$ cat config.mk
export PLATFORM = ihp-sg13g2
export DESIGN_NAME = axi_mem_slave_flat
export DESIGN_NICKNAME = d
export VERILOG_FILES = /design/src/rtl/axi_mem_slave_pkg.sv /design/src/rtl/axi_mem_slave_if.sv /design/src/rtl/axi_mem_ram.sv /design/src/rtl/axi_mem_slave.sv /design/src/flat_wrapper.sv
export SDC_FILE = /design/constraint.sdc
export NUM_CORES = 2
export LEC_CHECK = 0
export BUFFER_PORTS_ARGS = -buffer_cell sg13g2_buf_2
export CAP_MARGIN = 10
export CORE_MARGIN = 20
export CORE_UTILIZATION = 55
export CTS_CLUSTER_SIZE = 6
export DETAILED_ROUTE_END_ITERATION = 7
export HOLD_SLACK_MARGIN = 0.1
export PLACE_DENSITY = 0.74
export SYNTH_ARGS = -nofsm -noshare
export SYNTH_HDL_FRONTEND = slang
export SYNTH_SLANG_ARGS = --single-unit
export TNS_END_PERCENT = 50
$ cat constraint.sdc
create_clock -name aclk -period 2.75 [get_ports aclk]
set_input_delay 0.1375 -clock aclk [delete_from_list [all_inputs] [get_ports aclk]]
set_output_delay 0.1375 -clock aclk [all_outputs]
set_load 0.02 [all_outputs]
$ cat src/rtl/axi_mem_slave_pkg.sv
// Shared constants and FSM state types for the AXI memory slave.
// Optional byte-strobe writes are selected by AXI_MEM_WSTRB_EN (see axi_mem_slave.sv).
package axi_pkg;

   localparam int LEN_WIDTH  = 8;
   localparam int RESP_WIDTH = 2;

   localparam logic [RESP_WIDTH-1:0] RESP_OKAY   = 2'b00;
   localparam logic [RESP_WIDTH-1:0] RESP_SLVERR = 2'b10;

   typedef enum logic [1:0] {
      W_IDLE,
      W_DATA,
      W_RESP
   } wstate_e;

   typedef enum logic {
      R_IDLE,
      R_DATA
   } rstate_e;

endpackage

$ cat src/rtl/axi_mem_slave_if.sv
// AXI-style burst bus between a master and the memory slave (AW/W/B/AR/R channels).
interface axi_mem_slave_if #(
   parameter int ADDR_WIDTH = 8,
   parameter int DATA_WIDTH = 32,
   parameter int USER_WIDTH = 1
) ();
   import axi_pkg::*;

   localparam int STROBE_WIDTH = DATA_WIDTH / 8;

   logic [ADDR_WIDTH-1:0]   awaddr;
   logic [LEN_WIDTH-1:0]    awlen;
   logic                    awvalid;
   logic                    awready;

   logic [DATA_WIDTH-1:0]   wdata;
   logic [STROBE_WIDTH-1:0] wstrb;
   logic                    wlast;
   logic [USER_WIDTH-1:0]   wuser;
   logic                    wvalid;
   logic                    wready;

   logic [RESP_WIDTH-1:0]   bresp;
   logic [USER_WIDTH-1:0]   buser;
   logic                    bvalid;
   logic                    bready;

   logic [ADDR_WIDTH-1:0]   araddr;
   logic [LEN_WIDTH-1:0]    arlen;
   logic                    arvalid;
   logic                    arready;

   logic [DATA_WIDTH-1:0]   rdata;
   logic [RESP_WIDTH-1:0]   rresp;
   logic                    rlast;
   logic [USER_WIDTH-1:0]   ruser;
   logic                    rvalid;
   logic                    rready;

   modport slave (
      input  awaddr, awlen, awvalid,
      output awready,
      input  wdata, wstrb, wlast, wuser, wvalid,
      output wready,
      output bresp, buser, bvalid,
      input  bready,
      input  araddr, arlen, arvalid,
      output arready,
      output rdata, rresp, rlast, ruser, rvalid,
      input  rready
   );

   modport master (
      output awaddr, awlen, awvalid,
      input  awready,
      output wdata, wstrb, wlast, wuser, wvalid,
      input  wready,
      input  bresp, buser, bvalid,
      output bready,
      output araddr, arlen, arvalid,
      input  arready,
      input  rdata, rresp, rlast, ruser, rvalid,
      output rready
   );

endinterface

$ cat src/rtl/axi_mem_ram.sv
// Word-organised storage: byte-enable write port and registered read port.
// A read and write to the same word in one cycle return the old contents.
module axi_mem_ram #(
   parameter int IDX_W      = 6,
   parameter int DATA_WIDTH = 32
) (
   input  logic                    clk,
   input  logic                    we,
   input  logic [IDX_W-1:0]        widx,
   input  logic [DATA_WIDTH-1:0]   wdata,
   input  logic [DATA_WIDTH/8-1:0] wbe,
   input  logic                    re,
   input  logic [IDX_W-1:0]        ridx,
   output logic [DATA_WIDTH-1:0]   rdata
);

   localparam int NB = DATA_WIDTH / 8;

   logic [DATA_WIDTH-1:0] mem [2**IDX_W];

   always_ff @(posedge clk) begin
      if (we) begin
         for (int b = 0; b < NB; b++) begin
            if (wbe[b]) mem[widx][8*b +: 8] <= wdata[8*b +: 8];
         end
      end
      if (re) rdata <= mem[ridx];
   end

endmodule

$ cat src/rtl/axi_mem_slave.sv
// Burst memory slave with independent write (AW/W/B) and read (AR/R) FSMs.
// Define AXI_MEM_WSTRB_EN to honour wstrb; otherwise every beat writes the full word.
module axi_mem_slave
   import axi_pkg::*;
#(
   parameter int ADDR_WIDTH = 8,
   parameter int DATA_WIDTH = 32,
   parameter int USER_WIDTH = 1
) (
   input  logic            aclk,
   input  logic            aresetn,
   axi_mem_slave_if.slave  s
);

   localparam int STROBE_WIDTH = DATA_WIDTH / 8;
   localparam int OFF          = $clog2(STROBE_WIDTH);
   localparam int IDX_W        = ADDR_WIDTH - OFF;

   // Held low through reset so the address channels stay quiet until the first edge after release.
   logic rdy;

   always_ff @(posedge aclk or negedge aresetn) begin
      if (!aresetn) rdy <= 1'b0;
      else          rdy <= 1'b1;
   end

   // ---------------- write path ----------------
   wstate_e              w_state, w_state_nx;
   logic [IDX_W-1:0]     w_idx;
   logic [LEN_WIDTH-1:0] w_len, w_cnt;
   logic                 w_err;
   logic                 aw_hs, w_hs, b_hs, w_final;

   assign aw_hs   = s.awvalid & s.awready;
   assign w_hs    = s.wvalid & s.wready;
   assign b_hs    = s.bvalid & s.bready;
   assign w_final = (w_cnt == w_len);

   always_ff @(posedge aclk or negedge aresetn) begin
      if (!aresetn) w_state <= W_IDLE;
      else          w_state <= w_state_nx;
   end

   always_comb begin
      w_state_nx = w_state;
      s.awready  = 1'b0;
      s.wready   = 1'b0;
      s.bvalid   = 1'b0;
      case (w_state)
         W_IDLE: begin
            s.awready = rdy;
            if (aw_hs) w_state_nx = W_DATA;
         end
         W_DATA: begin
            s.wready = 1'b1;
            if (w_hs && w_final) w_state_nx = W_RESP;
         end
         W_RESP: begin
            s.bvalid = 1'b1;
            if (b_hs) w_state_nx = W_IDLE;
         end
         default: w_state_nx = W_IDLE;
      endcase
   end

   // wlast must appear exactly on the awlen-th beat; any other placement flags the burst.
   always_ff @(posedge aclk or negedge aresetn) begin
      if (!aresetn) begin
         w_idx <= '0;
         w_len <= '0;
         w_cnt <= '0;
         w_err <= 1'b0;
      end else if (aw_hs) begin
         w_idx <= s.awaddr[ADDR_WIDTH-1:OFF];
         w_len <= s.awlen;
         w_cnt <= '0;
         w_err <= 1'b0;
      end else if (w_hs) begin
         w_idx <= w_idx + IDX_W'(1);
         w_cnt <= w_cnt + LEN_WIDTH'(1);
         w_err <= w_err | (w_final ? ~s.wlast : s.wlast);
      end
   end

   assign s.bresp = (s.bvalid && w_err) ? RESP_SLVERR : RESP_OKAY;
   assign s.buser = {USER_WIDTH{1'b0}};

   logic [STROBE_WIDTH-1:0] wbe;
`ifdef AXI_MEM_WSTRB_EN
   assign wbe = s.wstrb;
`else
   assign wbe = '1;
`endif

   // ---------------- read path ----------------
   rstate_e              r_state, r_state_nx;
   logic [IDX_W-1:0]     r_idx;
   logic [LEN_WIDTH-1:0] r_len, r_cnt;
   logic                 ar_hs, r_hs, r_final, re;
   logic [IDX_W-1:0]     ridx;
   logic [DATA_WIDTH-1:0] ram_q;

   assign ar_hs   = s.arvalid & s.arready;
   assign r_hs    = s.rvalid & s.rready;
   assign r_final = (r_cnt == r_len);

   always_ff @(posedge aclk or negedge aresetn) begin
      if (!aresetn) r_state <= R_IDLE;
      else          r_state <= r_state_nx;
   end

   always_comb begin
      r_state_nx = r_state;
      s.arready  = 1'b0;
      s.rvalid   = 1'b0;
      case (r_state)
         R_IDLE: begin
            s.arready = rdy;
            if (ar_hs) r_state_nx = R_DATA;
         end
         R_DATA: begin
            s.rvalid = 1'b1;
            if (r_hs && r_final) r_state_nx = R_IDLE;
         end
         default: r_state_nx = R_IDLE;
      endcase
   end

   // r_idx always points at the word to fetch for the next beat, so an accepted beat
   // immediately launches the following read and the stream has no bubble.
   assign re   = ar_hs | (r_hs & ~r_final);
   assign ridx = ar_hs ? s.araddr[ADDR_WIDTH-1:OFF] : r_idx;

   always_ff @(posedge aclk or negedge aresetn) begin
      if (!aresetn) begin
         r_idx <= '0;
         r_len <= '0;
         r_cnt <= '0;
      end else if (ar_hs) begin
         r_idx <= s.araddr[ADDR_WIDTH-1:OFF] + IDX_W'(1);
         r_len <= s.arlen;
         r_cnt <= '0;
      end else if (r_hs && !r_final) begin
         r_idx <= r_idx + IDX_W'(1);
         r_cnt <= r_cnt + LEN_WIDTH'(1);
      end
   end

   assign s.rdata = s.rvalid ? ram_q : '0;
   assign s.rlast = s.rvalid & r_final;
   assign s.rresp = RESP_OKAY;
   assign s.ruser = {USER_WIDTH{1'b0}};

   axi_mem_ram #(
      .IDX_W      (IDX_W),
      .DATA_WIDTH (DATA_WIDTH)
   ) u_ram (
      .clk   (aclk),
      .we    (w_hs),
      .widx  (w_idx),
      .wdata (s.wdata),
      .wbe   (wbe),
      .re    (re),
      .ridx  (ridx),
      .rdata (ram_q)
   );

   logic unused_ok;
`ifdef AXI_MEM_WSTRB_EN
   assign unused_ok = ^{s.wuser, s.awaddr[OFF-1:0], s.araddr[OFF-1:0]};
`else
   assign unused_ok = ^{s.wuser, s.wstrb, s.awaddr[OFF-1:0], s.araddr[OFF-1:0]};
`endif

endmodule

$ cat src/flat_wrapper.sv
// flat-port wrapper written by rule: the top's interface ports become plain ports
module axi_mem_slave_flat import axi_pkg::*;
#(
   parameter int ADDR_WIDTH = 8,
   parameter int DATA_WIDTH = 32,
   parameter int USER_WIDTH = 1
)
  (aclk, aresetn, s_awaddr, s_awlen, s_awvalid, s_awready, s_wdata, s_wstrb, s_wlast, s_wuser, s_wvalid, s_wready, s_bresp, s_buser, s_bvalid, s_bready, s_araddr, s_arlen, s_arvalid, s_arready, s_rdata, s_rresp, s_rlast, s_ruser, s_rvalid, s_rready);
  axi_mem_slave_if #(.ADDR_WIDTH(ADDR_WIDTH), .DATA_WIDTH(DATA_WIDTH), .USER_WIDTH(USER_WIDTH)) s_i ();
  input  logic aclk;
  input  logic aresetn;
  input wire logic [$bits(s_i.awaddr)-1:0] s_awaddr;
  input wire logic [$bits(s_i.awlen)-1:0] s_awlen;
  input wire logic [$bits(s_i.awvalid)-1:0] s_awvalid;
  output wire logic [$bits(s_i.awready)-1:0] s_awready;
  input wire logic [$bits(s_i.wdata)-1:0] s_wdata;
  input wire logic [$bits(s_i.wstrb)-1:0] s_wstrb;
  input wire logic [$bits(s_i.wlast)-1:0] s_wlast;
  input wire logic [$bits(s_i.wuser)-1:0] s_wuser;
  input wire logic [$bits(s_i.wvalid)-1:0] s_wvalid;
  output wire logic [$bits(s_i.wready)-1:0] s_wready;
  output wire logic [$bits(s_i.bresp)-1:0] s_bresp;
  output wire logic [$bits(s_i.buser)-1:0] s_buser;
  output wire logic [$bits(s_i.bvalid)-1:0] s_bvalid;
  input wire logic [$bits(s_i.bready)-1:0] s_bready;
  input wire logic [$bits(s_i.araddr)-1:0] s_araddr;
  input wire logic [$bits(s_i.arlen)-1:0] s_arlen;
  input wire logic [$bits(s_i.arvalid)-1:0] s_arvalid;
  output wire logic [$bits(s_i.arready)-1:0] s_arready;
  output wire logic [$bits(s_i.rdata)-1:0] s_rdata;
  output wire logic [$bits(s_i.rresp)-1:0] s_rresp;
  output wire logic [$bits(s_i.rlast)-1:0] s_rlast;
  output wire logic [$bits(s_i.ruser)-1:0] s_ruser;
  output wire logic [$bits(s_i.rvalid)-1:0] s_rvalid;
  input wire logic [$bits(s_i.rready)-1:0] s_rready;
  assign s_i.awaddr = s_awaddr;
  assign s_i.awlen = s_awlen;
  assign s_i.awvalid = s_awvalid;
  assign s_awready = s_i.awready;
  assign s_i.wdata = s_wdata;
  assign s_i.wstrb = s_wstrb;
  assign s_i.wlast = s_wlast;
  assign s_i.wuser = s_wuser;
  assign s_i.wvalid = s_wvalid;
  assign s_wready = s_i.wready;
  assign s_bresp = s_i.bresp;
  assign s_buser = s_i.buser;
  assign s_bvalid = s_i.bvalid;
  assign s_i.bready = s_bready;
  assign s_i.araddr = s_araddr;
  assign s_i.arlen = s_arlen;
  assign s_i.arvalid = s_arvalid;
  assign s_arready = s_i.arready;
  assign s_rdata = s_i.rdata;
  assign s_rresp = s_i.rresp;
  assign s_rlast = s_i.rlast;
  assign s_ruser = s_i.ruser;
  assign s_rvalid = s_i.rvalid;
  assign s_i.rready = s_rready;
  axi_mem_slave #(.ADDR_WIDTH(ADDR_WIDTH), .DATA_WIDTH(DATA_WIDTH), .USER_WIDTH(USER_WIDTH)) u_core (.aclk(aclk), .aresetn(aresetn), .s(s_i));
endmodule
==> qor.csv <==
stage;metric;value;unit
logic_synthesis;Ys Warns;1;
finish;Post-Route Utilization;67.97;%
clocking;worst skew pair latency;470;ps
worst_setup_path;WS Path Type;reg -> reg;
global_routing;grt total ovfl;0;
worst_setup_path;Startpoint Class;flip-flop;
place;Placer Congestion;0.5195;
logic_synthesis;ys flop type;dfrbpq_1;
global_routing;largest net degree at the start of global routing;17;
worst_setup_path;R2R depth;8;
floorplan;Die ar.;380600;µm²
logic_synthesis;Syn Area/Cell;25.00;µm²
finish;P&R area growth vs syn;22.15;%
outcome;violated checks;max-fanout violations;
power;Pwr Density;572.8;nW/µm²
clocking;Root Driver;buf_16;
place;HPWL Detailed;336300;µm
logic_synthesis;post-synth top area share;56.97;%
clocking;CTS H-Tree Depth;6;
power;Static Leakage;8414;nW
worst_setup_path;Critical Path Max Stage Delay;550;ps
logic_synthesis;Commonest cells post-synth;mux2_1, dfrbpq_1, nand2_1, buf_1, mux4_1;
floorplan;core area;329000;µm²
flow_run;MaxCap Viol Count;0;
worst_setup_path;sum of buffers and inverters on the critical path;2;
sta;Slew @ Worst Pin;777.4;ps
sta;RSZ-0062 raised after global routing;yes;
route;DRT Wirelength;451100;µm
route;drt drc;0;
finish;layout cell share with drive strength beyond 1;9.655;%
floorplan;die width;617.0;µm
sta;Highest Clock Rate;0.3655;GHz
worst_setup_path;reg2reg start;u_core.w_state[0];
sta;Final Hold Vio Count;0;
sta;final-report max-slew violation count;0;
route;via count;67610;
worst_setup_path;data required time of the worst path;3090;ps
logic_synthesis;Post-Syn Area;183100;µm²
finish;Final Net Count;10550;
route;first-pass detailed-route iteration total;5;
route;vias per cell;6.435;
route;Routed Antenna Nets;0;
logic_synthesis;Area contributors post-synth;dfrbpq_1, mux2_1, mux4_1, nand2_1, buf_4;
sta;Clock Skew;14.44;ps
power;peak supply drop;10.94;mV
worst_setup_path;critical path, cell by cell;nor2b_1 > nand2_1 > nor2_1 > nand2_1 > nor2_1 > buf_2 > buf_1 > mux2_1;
worst_setup_path;CP max-delay cell;nand2_1;
clocking;CTS Buffer Depth;4;
logic_synthesis;Synth area leader;dfrbpq_1;
sta;hold slack;274.0;ps
outcome;status;finished with violations;
worst_setup_path;Critical Path Fanout Max;8;
worst_setup_path;crit path capture type;flip-flop;
sta;Slew headroom;69.00;%
route;WL/cell;42.93;µm
floorplan;die height;617.0;µm
sta;Final min period;2736;ps
logic_synthesis;most common cell in the netlist;mux2_1;
sta;Final setup violation count;0;
worst_setup_path;Reg2Reg Capture Point;u_core.u_ram.mem[50][1];
sta;Tcrit/Tclk final;99.50;%
min_path;Hold WC Path Type;in -> async;
logic_synthesis;Seq cells post-synth;2129;
route;initial DRC count;4785;
worst_setup_path;crit path DAT;3070;ps
global_routing;vias in the first global route;70150;
floorplan;Initial Util;55.64;%
worst_setup_path;delay-heaviest family, CP;simple AND/OR/NAND/NOR gates;
global_routing;first-pass GRT wire length;631400;µm
sta;setup ws final;13.85;ps
finish;design area;223600;µm²
floorplan;Tap Count;0;
clocking;Sink Count;2129;
sta;max-fanout violation count;2;
clocking;CTS Buf Count;436;
place;placed instance area;200700;µm²
logic_synthesis;Cells after Synth;7324;
floorplan;io pins;121;
global_routing;antenna violations before repair;9;
clocking;TritonCTS clock tree;done;
worst_setup_path;R2R Setup Slk;10;ps
clocking;Clock Pin Slew Worst Setup and Hold Paths;20;ps
finish;FILL cells;13580;
logic_synthesis;Seq/Total Area, Yosys;56.97;%
global_routing;GRT Overall Usage;14.81;%
floorplan;Rows;151;
place;port bufs;106;
logic_synthesis;Distinct cells, synth;36;
place;dpl ws;-253.1;ps
[routing by layer]
| layer | part of all wire [%] | global-route usage [%] | up-vias | routed length [µm] |
|---|---|---|---|---|
| Metal1 | - | - | 32520 | - |
| Metal2 | 48 | 33.71 | 32840 | 218400 |
| Metal3 | 47 | 25.28 | 2181 | 210700 |
| Metal4 | 4.5 | 0.8624 | 80 | 20270 |
| Metal5 | 0.36 | 0.1315 | - | 1618 |
[kinds of logic (layout without fill, tap and decap cells)]
kind of cell,after synthesis,count (layout),share of synthesized area [%]
mux,2651,2651,29.38
other cells,2,2091,0.007929
buf+inv,885,1979,5.443
simple gates,1200,1200,5.378
compound gates,420,420,2.529
flops,2129,2129,56.97
xor+xnor,37,37,0.2934
[registers in the layout, indices dropped and copies added, names as in the netlist]
register,flops
u_core.u_ram.rdata,32
u_core.w_err,1
u_core.r_len,8
u_core.r_idx,6
u_core.w_state,2
u_core.r_cnt,8
u_core.rdy,1
u_core.r_state,1
u_core.w_idx,6
u_core.u_ram.mem,2048
u_core.w_cnt,8
u_core.w_len,8
[layout make-up]
type                       count  area [µm²]  share of cell area [%]
antenna                        5       27.22                 0.01217
clock buffer                 465       21090                   9.431
clock inverter                 1       5.443                0.002434
inverter                      39       212.3                 0.09492
multi-input combinational   4308       68840                   30.78
sequential                  2129      104300                   46.64
tie                         2086       15140                   6.770
timing repair buffer        1474       14030                   6.271
[through the flow]
stage          setup TNS (ps)  total power [mW]  instances
4_1_cts                     0             127.2      10500
3_5_place_dp           -647.6             91.72       9932
3_3_place_gp           -561.2             90.93       9932
5_1_grt                 -7921             131.5      10510
2_1_floorplan               0             81.83       9408
6_report                    0             128.1      10510
[worst reg2reg max path: cells and delay by family, from the launching register on]
| kind | cells | stage delay, ps |
|---|---|---|
| buffers and inverters | 2 | 570 |
| flip-flops | 1 | 200 |
| AND/OR/NAND/NOR | 5 | 1610 |
| multiplexers | 1 | 230 |
[how the worst max path moves through the flow]
stage | start | to | slack (ps) | cells after the start
detailed placement | u_core.r_state | u_core.u_ram.rdata[7] | -250 | 13
global route | u_core.w_state[0] | u_core.u_ram.mem[25][1] | -130 | 8
CTS | u_core.r_state | u_core.u_ram.rdata[9] | 10 | 14
finish | u_core.w_state[0] | u_core.u_ram.mem[50][1] | 10 | 8
floorplan | u_core.r_state | u_core.u_ram.rdata[14] | 1000 | 13
global placement | u_core.r_state | u_core.u_ram.rdata[7] | -250 | 13
[repair_timing]
| item | CTS | global route |
|---|---|---|
| cloned | 0 | 0 |
| hold endpoints to repair | 471 | 0 |
| hold buffers | 99 | 0 |
| pin swaps | 2 | 6 |
| resized for setup | 6 | 26 |
| setup buffers | 3 | 2 |
| setup endpoints to repair | 12 | 198 |
[cell usage in the layout, fill, tap and decap left out, types with 5 or more instances in the layout]
cell type      synthesis  final
mux2_1              2366   2364
nand4_1               46     46
nor2_1               144    144
and3_1                 9      9
tiehi                  1   2081
tielo                  1      5
nor4_1                17     16
dfrbpq_1            2129   2128
buf_1                314    842
nor3_1                40     39
buf_16                 3    469
a21o_1                11     11
nand2b_1              36     35
buf_4                205     98
a21oi_1               96     95
o21ai_1              116    116
dlygate4sd3_1          0     99
antennanp              0      5
a221oi_1             117    117
xnor2_1               22     22
nor2_2                 5      5
a22oi_1               80     80
nor2b_1               27     27
or2_1                 19     19
mux4_1               285    285
buf_2                226    377
xor2_1                15     15
nand3_1              255    255
inv_1                 39     40
and2_1                51     51
buf_8                 98     54
nand2_1              542    541
[power breakdown]
| group | switching, mW | internal (mW) |
|---|---|---|
| Sequential | 4.23 | 57.6 |
| Clock | 10.9 | 24.5 |
| Combinational | 15.0 | 15.9 |
Note: power is estimated with default switching activity, not from simulation.
